### src/rtl/pipeline_result_collector_pkg.sv
// Shared definitions for the pipeline result collector slice: collector
// FSM states, default widths tied to the 5-stage pipeline, and a small
// width helper used to size counters from their maximum value.
package pipeline_result_collector_pkg;

  // Result word width produced by the pipeline unit.
  localparam int PIPE_DATA_W       = 32;

  // Number of pipeline stages; results still in flight after a flush.
  localparam int PIPE_DEPTH_STAGES = 5;

  typedef enum logic {
    RUN    = 1'b0,
    SQUASH = 1'b1
  } collector_state_t;

  // Bits needed to hold the value max_val (at least one bit).
  function automatic int cnt_w(input int max_val);
    return (max_val < 2) ? 1 : $clog2(max_val + 1);
  endfunction

endpackage

### src/rtl/pipeline_result_collector_sync_fwft_fifo.sv
// First-word-fall-through synchronous FIFO: head word is visible on
// rd_data without a read strobe. Occupancy is tracked in its own counter
// so full/empty never depend on pointer aliasing. clear empties the FIFO
// in one cycle and takes priority over push/pop.
module sync_fwft_fifo #(
  parameter int DATA_W = 32,
  parameter int DEPTH  = 8
) (
  input  logic                     clk,
  input  logic                     reset,
  input  logic                     clear,
  input  logic                     push,
  input  logic                     pop,
  input  logic [DATA_W-1:0]        wr_data,
  output logic [DATA_W-1:0]        rd_data,
  output logic [$clog2(DEPTH):0]   count,
  output logic                     full,
  output logic                     empty
);

  localparam int PTR_W = $clog2(DEPTH);
  localparam int CNT_W = PTR_W + 1;

  logic [DATA_W-1:0] mem [DEPTH];
  logic [PTR_W-1:0]  wr_ptr;
  logic [PTR_W-1:0]  rd_ptr;
  logic              pop_ok;
  logic              push_ok;

  // Guard the strobes locally so the occupancy can never wrap even if a
  // caller asserts pop while empty or push while full without a pop.
  always_comb begin
    pop_ok  = pop && !empty;
    push_ok = push && (!full || pop_ok);
  end

  // Storage write at the tail.
  // NOTE: the array has no reset on purpose; only pointers and count carry
  // meaning, so resetting data would cost a wide reset net for nothing.
  always_ff @(posedge clk) begin
    if (push_ok && !clear) begin
      mem[wr_ptr] <= wr_data;
    end
  end

  // Pointer and occupancy bookkeeping; pointers wrap naturally at DEPTH.
  // NOTE: every register here uses <= so all updates see pre-edge values.
  always_ff @(posedge clk) begin
    if (reset || clear) begin
      wr_ptr <= '0;
      rd_ptr <= '0;
      count  <= '0;
    end else begin
      if (push_ok) wr_ptr <= wr_ptr + 1'b1;
      if (pop_ok)  rd_ptr <= rd_ptr + 1'b1;
      if (push_ok && !pop_ok) begin
        count <= count + 1'b1;
      end else if (pop_ok && !push_ok) begin
        count <= count - 1'b1;
      end
    end
  end

  // Head word and status flags.
  always_comb begin
    rd_data = mem[rd_ptr];
    full    = (count == CNT_W'(DEPTH));
    empty   = (count == '0);
  end

endmodule

### src/rtl/pipeline_result_collector.sv
// Collects every result word emitted by the 5-stage pipeline into a FWFT
// FIFO and hands them to the retire side over valid/ready. The pipeline
// cannot be stalled, so results arriving while the FIFO is full and not
// draining are dropped, counted and flagged. A flush empties the FIFO and
// then ignores the results still travelling down the pipeline for
// SQUASH_CYCLES cycles.
module pipeline_result_collector
  import pipeline_result_collector_pkg::*;
#(
  parameter int DATA_W        = PIPE_DATA_W,
  parameter int DEPTH         = 8,
  parameter int SQUASH_CYCLES = PIPE_DEPTH_STAGES,
  parameter int DROP_CNT_W    = 16
) (
  input  logic                   clk,
  input  logic                   reset,
  input  logic [DATA_W-1:0]      in_data,
  input  logic                   in_valid,
  input  logic                   flush,
  output logic [DATA_W-1:0]      out_data,
  output logic                   out_valid,
  input  logic                   out_ready,
  output logic [$clog2(DEPTH):0] count,
  output logic                   full,
  output logic                   empty,
  output logic                   squashing,
  output logic                   overflow,
  output logic [DROP_CNT_W-1:0]  drop_count
);

  localparam int              SQ_W    = cnt_w(SQUASH_CYCLES);
  localparam logic [SQ_W-1:0] SQ_LOAD = SQ_W'(SQUASH_CYCLES);
  localparam logic [SQ_W-1:0] SQ_LAST = SQ_W'(1);

  collector_state_t state_q, state_d;
  logic [SQ_W-1:0]  sq_cnt_q, sq_cnt_d;

  logic fifo_full;
  logic fifo_empty;
  logic pop;
  logic run_in;
  logic accept;
  logic drop;

  sync_fwft_fifo #(
    .DATA_W (DATA_W),
    .DEPTH  (DEPTH)
  ) u_fifo (
    .clk     (clk),
    .reset   (reset),
    .clear   (flush),
    .push    (accept),
    .pop     (pop),
    .wr_data (in_data),
    .rd_data (out_data),
    .count   (count),
    .full    (fifo_full),
    .empty   (fifo_empty)
  );

  // Handshake and accept/drop decisions. A flush cycle hides the head so
  // the consumer never takes a word that is about to be discarded.
  always_comb begin
    out_valid = !fifo_empty && !flush;
    pop       = out_valid && out_ready;
    run_in    = in_valid && (state_q == RUN) && !flush;
    accept    = run_in && (!fifo_full || pop);
    drop      = run_in && fifo_full && !pop;
    full      = fifo_full;
    empty     = fifo_empty;
    squashing = (state_q == SQUASH);
  end

  // Squash FSM state register.
  always_ff @(posedge clk) begin
    if (reset) begin
      state_q  <= RUN;
      sq_cnt_q <= '0;
    end else begin
      state_q  <= state_d;
      sq_cnt_q <= sq_cnt_d;
    end
  end

  // Squash FSM next state: a flush (re)arms the window, which then counts
  // down one cycle per in-flight pipeline stage before returning to RUN.
  // NOTE: defaults first so every path assigns state_d/sq_cnt_d and no
  // latch is inferred.
  always_comb begin
    state_d  = state_q;
    sq_cnt_d = sq_cnt_q;
    unique case (state_q)
      RUN: begin
        if (flush && (SQUASH_CYCLES > 0)) begin
          state_d  = SQUASH;
          sq_cnt_d = SQ_LOAD;
        end
      end
      SQUASH: begin
        if (flush) begin
          sq_cnt_d = SQ_LOAD;
        end else if (sq_cnt_q <= SQ_LAST) begin
          state_d  = RUN;
          sq_cnt_d = '0;
        end else begin
          sq_cnt_d = sq_cnt_q - 1'b1;
        end
      end
      default: begin
        state_d  = RUN;
        sq_cnt_d = '0;
      end
    endcase
  end

  // Drop bookkeeping: sticky overflow flag and a saturating drop counter.
  // Neither is touched by flush so lost results stay visible until reset.
  always_ff @(posedge clk) begin
    if (reset) begin
      overflow   <= 1'b0;
      drop_count <= '0;
    end else if (drop) begin
      overflow <= 1'b1;
      if (drop_count != '1) begin
        drop_count <= drop_count + 1'b1;
      end
    end
  end

endmodule

### config.mk
export PLATFORM = ihp-sg13g2
export DESIGN_NAME = pipeline_result_collector
export DESIGN_NICKNAME = d
export VERILOG_FILES = /design/src/rtl/pipeline_result_collector_pkg.sv /design/src/rtl/pipeline_result_collector_sync_fwft_fifo.sv /design/src/rtl/pipeline_result_collector.sv
export SDC_FILE = /design/constraint.sdc
export NUM_CORES = 1
export LEC_CHECK = 0
export BUFFER_PORTS_ARGS = -buffer_cell sg13g2_buf_2
export CAP_MARGIN = 20
export CORE_ASPECT_RATIO = 0.6
export CORE_MARGIN = 22
export CORE_UTILIZATION = 54
export DETAILED_ROUTE_END_ITERATION = 12
export PLACE_DENSITY = 0.78
export SYNTH_ARGS = -nofsm -noshare
export SYNTH_HDL_FRONTEND = slang
export SYNTH_SLANG_ARGS = --single-unit
export TNS_END_PERCENT = 30
### constraint.sdc
create_clock -name clk -period 1.2 [get_ports clk]
set_input_delay 0.06 -clock clk [delete_from_list [all_inputs] [get_ports clk]]
set_output_delay 0.06 -clock clk [all_outputs]
set_load 0.005 [all_outputs]
Yosys cells after proc, flatten, opt, wreduce, memory -nomap -nowiden
Memory sizes are Yosys's and may differ from the RTL's. A register that Yosys moved wholly into a read port is not among the register bits.
Index checks and enable logic that the tools add are counted.
{ "op_classes": {"eq_ne": 3, "bitwise": 1, "muxes": 14, "magnitude_cmp": 1, "n_addsub": 6, "reduce_logical": 24} }
{ "op_table": {"columns": ["cell", "count"], "rows": [
  ["16-bit by 1-bit adder with 16-bit output, second input constant", 1],
  ["16-bit inequality test, second input constant", 1],
  ["3-bit two-way mux", 5],
  ["1-bit logical AND", 12],
  ["4-bit two-way mux", 2],
  ["3-bit by 1-bit adder with 3-bit output, second input constant", 2],
  ["1-bit zero test", 6],
  ["3-bit case mux with 2 select lines", 1],
  ["1-bit two-way mux", 5],
  ["4-bit by 1-bit adder with 4-bit output, second input constant", 1],
  ["4-bit == test, second input constant", 1],
  ["4-bit zero test", 1],
  ["4-bit by 1-bit subtractor with 4-bit output, second input constant", 1],
  ["3-bit by 1-bit <= comparator with 1-bit output, second input constant", 1],
  ["1-bit logical OR", 3],
  ["3-bit by 1-bit subtractor with 3-bit output, second input constant", 1],
  ["2-bit inequality test, second input constant", 1],
  ["1-bit case mux with 2 select lines", 1],
  ["2-bit AND reduction", 1],
  ["2-bit nonzero test", 1],
  ["1-bit inverter", 1]
]} }
{ "word_totals": {"mem_count": 1, "word_cells": 57, "regBits": 31, "ram_bits": 256, "in_bits": 37} }
{ "memory_table": {"columns": ["memory", "words", "width", "read_ports", "rd_clocked_by_memory_dff", "write_ports", "line_no", "text"], "rows": [
  ["u_fifo.mem", 8, 32, 1, 1, 1, "pipeline_result_collector_sync_fwft_fifo.sv:24", "logic [DATA_W-1:0] mem [DEPTH];"]
]} }

Depth between registers and ports, before layout
Gate-level depths: netlist (run 1).
{ "depth": {"depth_word": 11, "ltp_mapped": 9, "depth_no_buf": 6} }

Hierarchy
A second synthesis (run 1) with hierarchy kept.
{ "hier_totals": {"hier_cells": 908, "hier_area_um2": 24699.4} }
{ "by_module_without_submodules": {"columns": ["module", "instances", "seq_area_each_um2", "cells_per_inst", "area_per_inst_um2"], "rows": [
  ["sync_fwft_fifo", 1, 13178.0, 783, 22701.7],
  ["pipeline_result_collector", 1, 1028.8, 125, 1997.7]
]} }

Worst setup path after synthesis (run 1)
Ideal clock, no wire load.
{ "synth_path": {"kind": "register -> register", "startpoint": "register u_fifo.count[0]", "endpoint": "memory u_fifo.mem[3][10]", "synth_period_minus_slack_ns": 1.258, "path_stages_with_launch": 10, "required_time_ns": 1.078, "arrival_time_ns": 1.136, "path_slack_ns": -0.058, "path_buffers": 4, "path_cell_list": "dfrbpq_1 > buf_16 > nor3_2 > nand3_1 > and2_1 > buf_4 > nand4_1 > buf_2 > buf_8 > mux2_1"} }
{ "synth_via": {"elab_chain_len": 10, "elab_cells_between_ends": 14, "cone_classes": "eq/ne: 1; mux: 2; reduce/logical: 11"} }
{ "synth_rtl": {"columns": ["element", "line_no", "text"], "rows": [
  ["start, declared", "pipeline_result_collector_sync_fwft_fifo.sv:16", "output logic [$clog2(DEPTH):0] count,"],
  ["start signal, assigned", "pipeline_result_collector_sync_fwft_fifo.sv:57", "count <= count + 1'b1;"],
  ["start signal, assigned", "pipeline_result_collector_sync_fwft_fifo.sv:59", "count <= count - 1'b1;"],
  ["4-bit zero test", "pipeline_result_collector_sync_fwft_fifo.sv:68", "empty = (count == '0);"],
  ["1-bit zero test", "pipeline_result_collector_sync_fwft_fifo.sv:33, pipeline_result_collector.sv:64", null],
  ["1-bit logical AND", "pipeline_result_collector.sv:64", "out_valid = !fifo_empty && !flush;"],
  ["1-bit logical AND", "pipeline_result_collector.sv:65", "pop = out_valid && out_ready;"],
  ["1-bit logical OR or 1-bit logical AND (tied branches)", "pipeline_result_collector.sv:67, pipeline_result_collector_sync_fwft_fifo.sv:33", null],
  ["1-bit logical AND or 1-bit logical OR (tied branches)", "pipeline_result_collector.sv:67, pipeline_result_collector_sync_fwft_fifo.sv:34", null],
  ["1-bit logical AND (*)", "pipeline_result_collector_sync_fwft_fifo.sv:34", "push_ok = push && (!full || pop_ok);"],
  ["1-bit logical AND (*)", "pipeline_result_collector_sync_fwft_fifo.sv:41", "if (push_ok && !clear) begin"],
  ["1-bit two-way mux (*)", "pipeline_result_collector_sync_fwft_fifo.sv:41", null],
  ["1-bit two-way mux (not written as such) (*)", "pipeline_result_collector_sync_fwft_fifo.sv:42", "mem[wr_ptr] <= wr_data;"],
  ["end, declared", "pipeline_result_collector_sync_fwft_fifo.sv:24", null]
]} }
Every way passes the cells marked *; elsewhere a longest branch is shown, timed or not.

Worst setup path after layout (run 1)
{ "layout_path": {"startpoint": "register state_q, in the netlist squashing", "endpoint": "memory u_fifo.mem[3][21]"} }
{ "layout_via": {"elab_chain_len": 8} }
{ "layout_rtl": {"columns": ["element", "line_no", "text"], "rows": [
  ["start, declared", "pipeline_result_collector.sv:35", "collector_state_t state_q, state_d;"],
  ["start signal, assigned", "pipeline_result_collector.sv:80", "state_q <= state_d;"],
  ["1-bit inverter", null, null],
  ["1-bit logical AND (2 in a row)", "pipeline_result_collector.sv:66", "run_in = in_valid && (state_q == RUN) && !flush;"],
  ["1-bit logical AND", "pipeline_result_collector.sv:67", "accept = run_in && (!fifo_full || pop);"],
  ["1-bit logical AND", "pipeline_result_collector_sync_fwft_fifo.sv:34", null],
  ["1-bit logical AND", "pipeline_result_collector_sync_fwft_fifo.sv:41", null],
  ["1-bit two-way mux", "pipeline_result_collector_sync_fwft_fifo.sv:41", null],
  ["1-bit two-way mux (not written as such)", "pipeline_result_collector_sync_fwft_fifo.sv:42", null]
]} }
Every way passes these cells.

==> results.txt, run 1 <==
Post-Synthesis Cells = 900
WP data arrival = 1.49 ns
Site row count = 43
Count of final hold-check violations = 0
RSZ-0062 raised after global routing = yes
DRC = 0
Maximum vdd ir drop = 19.1 mV
Starting DRC count in detailed routing = 268
Final-report setup violation count = 224
Crit Reg-Reg Startpoint = squashing
# diodes = 0
Wire per inst = 29.8 um
Startpoint types = flip-flop
Filler cells = 1713
Multi-input logic area = 9250 um^2
Via count = 7996
Root Buffer = buf_8
Hold Path Depth = 2
Clk sinks = 290
XOR/XNOR Fraction of Synth Area = 0.647%
Fin nets = 1455
Min-Delay Path Class = in2reg
Share of cells above drive strength 1 = 19.3%
TAP cells = 0
Max-fanout violation count = 0
Worst-path maximum fanout = 7
Worst R2R Path Depth = 8
Total power = 23.4 mW
Die W = 320 um
Leakage = 1100 nW
Final Cycle Share = 109%
Slew margin rel. = 89.9%
Port Buffers = 93
Area post-placement = 28100 um^2
Largest family of logic cells by synthesized area = multiplexers
Number of synthesis warnings = 1
Failing checks = setup timing
PwrDens = 737 nW/um^2
Synth Register Bits = 290
Antenna violations before repair = 0
Top Ports = 94
R2R Setup Slk = -0.11 ns
Worst skew pair latency = 0.31 ns
CP required = 1.38 ns
Register area share after synthesis = 57.6%
First drt pass iteration count = 4
Area fraction in and, or, nand and nor cells after synthesis = 4.11%
P&R area growth vs syn = 29.0%
Slew at the pin closest to its max-slew limit = 0.254 ns
Total Routing Usage GR = 8.06%
Finished Cell Area = 31800 um^2
Setup crit start = squashing
Die height = 210 um
GP Congestion = 0.514
Reg area = 14200 um^2
Number of buffers created by CTS = 46
Antenna Nets Post-Route = 0
Largest net degree at the start of global routing = 9
Final wirelength = 42300 um
Final setup margin = -0.107 ns
Post-synthesis mux area share = 31.5%
R2r endpoint = u_fifo.mem[3][21]
Post-layout minimum cycle time = 1.31 ns
Status = finished, violations left
CTS tree = done
Synthesized area per cell = 27.4 um^2
Die area = 67000 um^2
HP Start = in_data[27]
Vias in the first global route = 8984
Worst Setup End Kind = flip-flop
Gr ovfl total = 0
Clk buf depth = 3
Yosys cell types = 36
Via density = 5.63
Complex-gate fraction of the synthesized area = 0.846%
Clock transition at the registers of the reported paths = 0.03 ns
Max-Cap Viols = 0
Main flop type after synthesis = dfrbpq_1
H-Tree Depth = 3
Worst Hold End = u_fifo.mem[5][27]
Post-Route Setup TNS = -12.54 ns
End-of-flow core utilization = 71.1%
First-pass GRT wire length = 64100 um
Final Max Tran Viols = 0
Setup Crit Path Kind = reg2reg
Post-Route Skew = 0.00501 ns
Cell area after synthesis = 24700 um^2
Final HPWL from detailed placement = 30400 um
Initial Util = 55.1%
Core ar. = 44800 um^2
Fmax = 765 MHz
-- timing repair --
item                                    4_1_cts  5_1_grt
cloned                                        0        0
setup buffers                                 8       19
hold endpoints to repair                    167        5
hold buffers                                 28        2
resized for setup                            60       52
endpoints found under the setup margin      252      302
pin swaps                                     9       12
-- report_power, final --
| part | total (mW) | switching, mW | internal [mW] |
|---|---|---|---|
| sequential | 13.9 | 0.164 | 13.7 |
| combinational | 1.28 | 0.513 | 0.766 |
| clock | 8.31 | 2.82 | 5.49 |
| total | 23.4 | 3.49 | 20.0 |
-- synth_stat cells, types with 9 or more instances --
| cell type | instances | area (um^2) |
|---|---|---|
| a21oi_1 | 13 | 118 |
| nand3_1 | 12 | 109 |
| inv_1 | 14 | 76.2 |
| mux4_1 | 64 | 2440 |
| buf_8 | 26 | 613 |
| buf_2 | 15 | 136 |
| nor2_1 | 29 | 210 |
| buf_1 | 53 | 385 |
| mux2_1 | 293 | 5320 |
| dfrbpq_1 | 290 | 14200 |
| nand2_1 | 9 | 65.3 |
| nand4_1 | 11 | 120 |
-- placed cells by master, fill, tap and decap left out, drive strengths merged, types with 2 or more instances in the layout --
cell type and n:
nand3 12, nor4 8, nand2b 6, nor3 12
mux4 64, or4 2, a21oi 13, mux2 294
dlygate4sd3 30, nand4 11, inv 14, xnor2 8
nor2 30, xor2 3, nand2 10, and4 4
dfrbpq 290, o21ai 7, tiehi 290, or2 2
nor2b 5, buf 299
-- registers in the layout, indices dropped and copies added (netlist names), named ones only --
register,cells
drop_count,16
overflow,1
sq_cnt_q,3
squashing,1
u_fifo.count,4
u_fifo.mem,256
u_fifo.rd_ptr,3
u_fifo.wr_ptr,3
-- cell families (layout without fill, tap and decap cells) --
| kind of cell | Yosys count | in the layout |
|---|---|---|
| multiplexers | 358 | 358 |
| flip-flops | 290 | 290 |
| buffers and inverters | 112 | 343 |
| AND/OR/NAND/NOR | 106 | 106 |
| AO/OA/AOI/OAI | 22 | 22 |
| XOR/XNOR | 11 | 11 |
| other | 1 | 290 |
-- layout make-up --
type                       instances  area share, %
sequential                       290           44.7
timing repair buffer             279           12.9
multi-input combinational        497           29.1
tie                              290           6.61
inverter                          14          0.239
clock buffer                      50           6.51
-- per-stage QoR --
stage	hold slack, ns	setup WS, ns	std cells
final	0.0175	-0.107	1420
after global routing	0.00270	-0.198	1420
after CTS	0.000493	-0.139	1400
after detailed placement	0.244	-0.124	1314
after global placement	0.251	-0.0818	1314
after floorplan	0.213	-0.0261	1189
-- metal layers --
metal	GRT usage, %	vias to the layer above	wire length [um]
Metal5	0	-	7
Metal2	17.9	3609	21900
Metal3	14.6	62	20100
Metal4	0	2	317
Metal1	-	4323	-
-- worst max path at each step --
| stage | endpoint | depth (start not counted) | slack (ns) |
|---|---|---|---|
| after floorplan | u_fifo.mem[3][10] | 9 | -0.03 |
| after global placement | u_fifo.mem[6][7] | 6 | -0.08 |
| after detailed placement | u_fifo.mem[6][28] | 6 | -0.12 |
| after CTS | out_data[16] | 5 | -0.14 |
| after global routing | u_fifo.mem[3][19] | 8 | -0.20 |
| final | u_fifo.mem[3][21] | 8 | -0.11 |
-- worst max-delay path, cell delays in order (launching register included) --
cell	delay, ns
dfrbpq_2	0.18
nand2b_2	0.11
nor2_2	0.09
and2_2	0.17
buf_1	0.09
nand4_1	0.16
buf_4	0.16
buf_16	0.09
mux2_1	0.14
(Power assumes the default switching activity.)
==> inputs of run 2 (changes only) <==
--- a/config.mk
+++ b/config.mk
@@ -11,7 +11,7 @@
 export CORE_MARGIN = 22
 export CORE_UTILIZATION = 54
 export DETAILED_ROUTE_END_ITERATION = 12
-export PLACE_DENSITY = 0.78
+export PLACE_DENSITY = 0.83
 export SYNTH_ARGS = -nofsm -noshare
 export SYNTH_HDL_FRONTEND = slang
 export SYNTH_SLANG_ARGS = --single-unit
==> results.txt, run 2 (synthesized netlist as in run 1, its figures left out) <==
Die area = 67000 um^2 (unchanged)
WP data arrival = 1.24 ns (-0.25 ns)
Fmax = 771 MHz (+0.76%)
Vias in the first global route = 9223 (+2.7%)
Crit-path slowest cell = mux4_1
Count of final hold-check violations = 0 (unchanged)
Gate power share = 5.5% (about the same)
Proportion of power drawn by the clock network = 35.5% (about the same)
Via density = 5.80 (+3.0%)
Area post-placement = 28000 um^2 (-0.16%)
Internal power = 20.0 mW (about the same)
# diodes = 0 (unchanged)
Gr ovfl total = 0 (unchanged)
P&R area growth vs syn = 29.2%
Die W = 320 um (unchanged)
DR top layer = Metal4
Wire length on Metal2 = 23600 um (+8.0%)
Antenna violations before repair = 0 (unchanged)
Final wirelength = 45100 um (+6.5%)
Metal4 WL = 664 um (+110%)
Switch share = 15.2% (+0.26 points)
WHS = 0.0221 ns (+0.00458 ns)
Setup Crit Path Kind = reg2out
Final Cycle Share = 108% (-0.82 points)
Share of cells above drive strength 1 = 19.9% (+0.63 points)
Crit-path max cell delay = 0.22 ns (+0.04 ns)
Slew margin rel. = 88.4% (-1.5 points)
First-pass GRT wire length = 67300 um (+5.0%)
Hold Path Depth = 2 (unchanged)
Dpl cells = 1316 (+0.15%)
Finished Cell Area = 31900 um^2 (+0.14%)
DP Worst Slack = -0.0962 ns (+0.0276 ns)
Worst skew pair latency = 0.31 ns (about the same)
CTS tree = done
Fin nets = 1470 (+1.0%)
Wire per inst = 31.4 um (+5.4%)
Worst-path maximum fanout = 8 (+1)
Die height = 210 um (unchanged)
Routed wl Metal3 = 20800 um (+3.2%)
HP Start = in_data[23]
Min-Delay Path Class = in2reg
Clk sinks = 290 (unchanged)
Clock transition at the registers of the reported paths = 0.03 ns (about the same)
Worst Setup End Kind = primary output
Reg power frac = 59.0% (about the same)
Worst R2R Path Depth = 9 (+1)
Final setup margin = -0.0971 ns (+0.00987 ns)
Final-report setup violation count = 204 (-8.9%)
RSZ-0062 raised after global routing = yes
R2R Setup Slk = -0.09 ns (+0.02 ns)
Final Max Tran Viols = 0 (unchanged)
CP required = 1.14 ns (-0.24 ns)
Post-layout minimum cycle time = 1.30 ns (-0.00987 ns)
Commonest non-fill, non-tap cell in the layout = mux2_1
Post-Route Skew = 0.00928 ns (+0.00427 ns)
Maximum vdd ir drop = 11.4 mV (-40%)
Most frequent cells in the layout = 293 x mux2_1, 290 x tiehi, 285 x dfrbpq_1
Top flop regs = u_fifo.mem (256), drop_count (16), u_fifo.count (4)
Max reg flops = 256 (unchanged)
Number of buffers created by CTS = 46 (unchanged)
First drt pass iteration count = 4 (unchanged)
Slew at the pin closest to its max-slew limit = 0.292 ns (+0.0378 ns)
Failing checks = setup timing
Initial Util = 55.1% (unchanged)
Site row count = 43 (unchanged)
Crit path cell chain = buf_16 > buf_2 > buf_16 > mux4_1 > mux2_1 > buf_2
Starting DRC count in detailed routing = 366 (+37%)
Largest net degree at the start of global routing = 9 (unchanged)
PwrDens = 738 nW/um^2 (+0.18%)
Total Routing Usage GR = 8.49% (+0.42 points)
Max-Cap Viols = 0 (unchanged)
Leakage = 1100 nW (-0.25%)
Top Ports = 94 (unchanged)
Status = finished, violations left
H-Tree Depth = 3 (unchanged)
R2r endpoint = u_fifo.mem[3][10]
TAP cells = 0 (unchanged)
Antenna Nets Post-Route = 0 (unchanged)
Core ar. = 44800 um^2 (unchanged)
Max-fanout violation count = 0 (unchanged)
Finished Layout Cells = 1435 (+1.1%)
Crit Reg-Reg Startpoint = squashing
Psw = 3.57 mW (+2.1%)
Startpoint types = flip-flop
DRC = 0 (unchanged)
Root Buffer = buf_8
Most flops, register = u_fifo.mem
GP Congestion = 0.506 (-1.6%)
Clk buf depth = 3 (unchanged)
Final HPWL from detailed placement = 31200 um (+2.4%)
Filler cells = 1724 (+0.64%)
Total power = 23.5 mW (+0.32%)
Worst Hold End = u_fifo.mem[1][23]
Via count = 8325 (+4.1%)
Port Buffers = 93 (unchanged)
run 2: changes by cell type in the layout (fill, tap and decap cells not counted), moves of 2 or more:
cell    previous run  this run
buf_1             53        58
buf_16            65        63
buf_2            118       133
buf_4             22        19
inv_1             14        12
nor2_1            28        26
nor2_2             2         4
nor3_1             7         5
nor3_2             5         7
nor4_1             2         4
nor4_2             6         4
run 2: final cells by class:
cell class              instances  area, um^2  area share [%]
clock buffers                  50        2070            6.50
repair buffers                294        4150            13.0
tie cells                     290        2100            6.60
inverters                      14        83.5           0.262
flip-flops and latches        290       14200            44.6
multi-input cells             497        9250            29.0
run 2: how the worst max path moves through the flow:
stage	cells after the start	slack, ns	endpoint
floorplan	9	-0.03	u_fifo.mem[3][10]
global placement	7	-0.06	u_fifo.mem[7][23]
detailed placement	7	-0.1	u_fifo.mem[6][19]
CTS	6	-0.12	out_data[14]
global route	6	-0.18	out_data[15]
finish	6	-0.1	out_data[7]
run 2: timing repair:
| action | in CTS | in global routing |
|---|---|---|
| setup buffers | 14 | 27 |
| hold buffers | 22 | 8 |
| resized for setup | 55 | 50 |
| pin swaps | 10 | 16 |
| setup endpoints to repair | 236 | 284 |
| hold endpoints to repair | 82 | 23 |
run 2: power by group through the flow:
stage	clock, mW	combinational [mW]	sequential [mW]
floorplan	0	0.839	13.9
global placement	0	1.16	14.0
detailed placement	0	1.19	14.0
CTS	8.38	1.24	13.9
global route	8.74	1.42	13.9
finish	8.36	1.29	13.9
run 2: critical path: cells and delay by family (launching register included):
kind | cells | cell delay [ns]
buffers and inverters | 4 | 0.37
flip-flops | 1 | 0.21
multiplexers | 2 | 0.34
run 2: metal layers:
| layer | track usage (%) | vias up |
|---|---|---|
| Metal2 | 19.9 | 3874 |
| Metal5 | 0 | - |
| Metal1 | - | 4353 |
| Metal3 | 14.5 | 98 |
| Metal4 | 0.101 | 0 |
run 2: metrics by stage:
step | setup TNS [ns] | utilization (%)
after floorplan | -3.35 | -
after global placement | -2.78 | 62.6
after detailed placement | -6.52 | 62.6
after CTS | -3.84 | 69.6
after global routing | -26.94 | 71.2
final | -6.56 | 71.2
==> inputs of run 3 (changes only) <==
--- a/config.mk
+++ b/config.mk
@@ -8,10 +8,11 @@
 export BUFFER_PORTS_ARGS = -buffer_cell sg13g2_buf_2
 export CAP_MARGIN = 20
 export CORE_ASPECT_RATIO = 0.6
-export CORE_MARGIN = 22
+export CORE_MARGIN = 20
 export CORE_UTILIZATION = 54
+export CTS_CLUSTER_SIZE = 6
 export DETAILED_ROUTE_END_ITERATION = 12
-export PLACE_DENSITY = 0.83
+export PLACE_DENSITY = 0.9
 export SYNTH_ARGS = -nofsm -noshare
 export SYNTH_HDL_FRONTEND = slang
 export SYNTH_SLANG_ARGS = --single-unit
==> results.txt, run 3 (synthesized netlist as in run 1, its figures left out) <==
Worst-path maximum fanout = 7 (-1)
RSZ-0062 raised after global routing = yes
Vias in the first global route = 9675 (+4.9%)
Worst skew pair latency = 0.34 ns (+0.03 ns)
Leakage = 1090 nW (-0.93%)
Max reg flops = 256 (unchanged)
Site row count = 43 (unchanged)
Initial Util = 55.1% (unchanged)
Number of buffers created by CTS = 58 (+26%)
# diodes = 0 (unchanged)
Final-report setup violation count = 252 (+24%)
Max-fanout violation count = 0 (unchanged)
Most flops, register = u_fifo.mem
Die W = 316 um (-1.3%)
Post-Route Skew = 0.00930 ns (+0.0000174 ns)
Final Max Tran Viols = 0 (unchanged)
Gr ovfl total = 0 (unchanged)
Min-Delay Path Class = in2reg
GP Congestion = 0.482 (-4.6%)
End-of-flow core utilization = 73.7% (+2.6 points)
Metal4 WL = 3170 um (+380%)
Final Cycle Share = 116% (+7.6 points)
Finished Layout Cells = 1456 (+1.5%)
R2R Setup Slk = -0.09 ns (about the same)
Final HPWL from detailed placement = 32700 um (+4.9%)
Clock transition at the registers of the reported paths = 0.03 ns (about the same)
Commonest non-fill, non-tap cell in the layout = mux2_1
WP data arrival = 1.33 ns (+0.09 ns)
DRC = 0 (unchanged)
TAP cells = 0 (unchanged)
Startpoint types = flip-flop
Switch share = 16.3% (+1.1 points)
Multi-input logic area = 9270 um^2 (+0.18%)
WHS = 0.0942 ns (+0.0721 ns)
First-pass GRT wire length = 77700 um (+15%)
Slew margin rel. = 89.3% (+0.90 points)
Fmax = 720 MHz (-6.6%)
Filler cells = 1493 (-13%)
Reg area = 14200 um^2 (about the same)
Wire length on Metal2 = 30300 um (+28%)
Fin nets = 1482 (+0.82%)
Worst R2R Path Depth = 8 (-1)
Starting DRC count in detailed routing = 666 (+82%)
Failing checks = setup timing
Routed wl Metal3 = 22800 um (+9.7%)
Crit path capture = out_data[15]
Reg power frac = 53.4% (-5.6 points)
Crit Reg-Reg Startpoint = squashing
Antenna Nets Post-Route = 0 (unchanged)
Status = finished, violations left
Antenna violations before repair = 0 (unchanged)
Port Buffers = 93 (unchanged)
Dpl cells = 1303 (-0.99%)
Final wirelength = 56300 um (+25%)
Max-Cap Viols = 0 (unchanged)
Largest net degree at the start of global routing = 9 (unchanged)
Gate power share = 5.4% (about the same)
Internal power = 21.8 mW (+9.3%)
Via count = 9392 (+13%)
DR top layer = Metal5
Clk sinks = 290 (unchanged)
Most frequent cells in the layout = 291 x mux2_1, 290 x tiehi, 281 x dfrbpq_1
Count of final hold-check violations = 0 (unchanged)
Setup Crit Path Kind = reg2out
Post-layout minimum cycle time = 1.39 ns (+0.0914 ns)
P&R area growth vs syn = 33.9%
DP Worst Slack = -0.0665 ns (+0.0297 ns)
Total Routing Usage GR = 10.4% (+1.9 points)
Wire per inst = 38.7 um (+23%)
R2r endpoint = u_fifo.mem[1][12]
PwrDens = 788 nW/um^2 (+6.8%)
Core ar. = 44800 um^2 (unchanged)
Share of cells above drive strength 1 = 21.1% (+1.2 points)
Top flop regs = u_fifo.mem (256), drop_count (16), u_fifo.count (4)
CP required = 1.14 ns (about the same)
Proportion of power drawn by the clock network = 41.2% (+5.7 points)
First drt pass iteration count = 4 (unchanged)
CTS tree = done
Final setup margin = -0.189 ns (-0.0914 ns)
Worst Setup End Kind = primary output
Via density = 6.45 (+11%)
H-Tree Depth = 3 (unchanged)
Clk buf depth = 3 (unchanged)
Slew at the pin closest to its max-slew limit = 0.269 ns (-0.0227 ns)
Total power = 26.0 mW (+11%)
Top Ports = 94 (unchanged)
Die height = 206 um (-1.9%)
Root Buffer = buf_8
Die area = 64900 um^2 (-3.1%)
Psw = 4.23 mW (+19%)
Maximum vdd ir drop = 8.64 mV (-24%)
[run 3: critical path, stage by stage, from the launching register on]
cell,delay [ns]
dfrbpq_2,0.24
buf_8,0.13
buf_16,0.09
mux4_1,0.26
mux2_1,0.17
buf_2,0.10
[run 3: layout make-up]
type                       count  area share [%]
clock buffer                  70            8.44
clock inverter                 1          0.0330
inverter                      14           0.236
multi-input combinational    497            28.1
sequential                   290            43.1
tie                          290            6.37
timing repair buffer         294            13.8
[run 3: layer usage]
metal   vias to the layer above  track usage, %
Metal5                        -               0
Metal4                        7           0.271
Metal3                      400            16.2
Metal2                     4596            26.3
Metal1                     4389               -
[run 3: through the flow]
stage | TNS (ns) | area, um^2
2_1_floorplan | -3.35 | 26800
3_5_place_dp | -6.24 | 28100
3_3_place_gp | -1.93 | 28100
6_report | -11.72 | 33000
4_1_cts | -5.66 | 32300
5_1_grt | -32.22 | 33000
[run 3: repair_timing]
action	CTS	global route
setup buffers	28	24
pin swaps	13	15
endpoints found under the setup margin	268	309
resized for setup	61	67
hold endpoints to repair	248	0
hold buffers	34	0
[run 3: power groups by stage]
stage | Clock, mW | Combinational [mW] | Sequential [mW]
floorplan | 0 | 0.839 | 13.9
global placement | 0 | 1.18 | 13.9
detailed placement | 0 | 1.21 | 14.0
CTS | 10.6 | 1.33 | 13.9
global route | 11.1 | 1.53 | 13.9
finish | 10.7 | 1.42 | 13.9
[run 3: how the worst min path moves through the flow]
stage / start / end / cells after the start
after floorplan: flush / out_valid / 2
after global placement: reset / drop_count[14] / 2
after detailed placement: reset / drop_count[14] / 2
after CTS: flush / u_fifo.count[3] / 4
after global routing: out_ready / u_fifo.count[3] / 5
final: out_ready / u_fifo.count[3] / 5
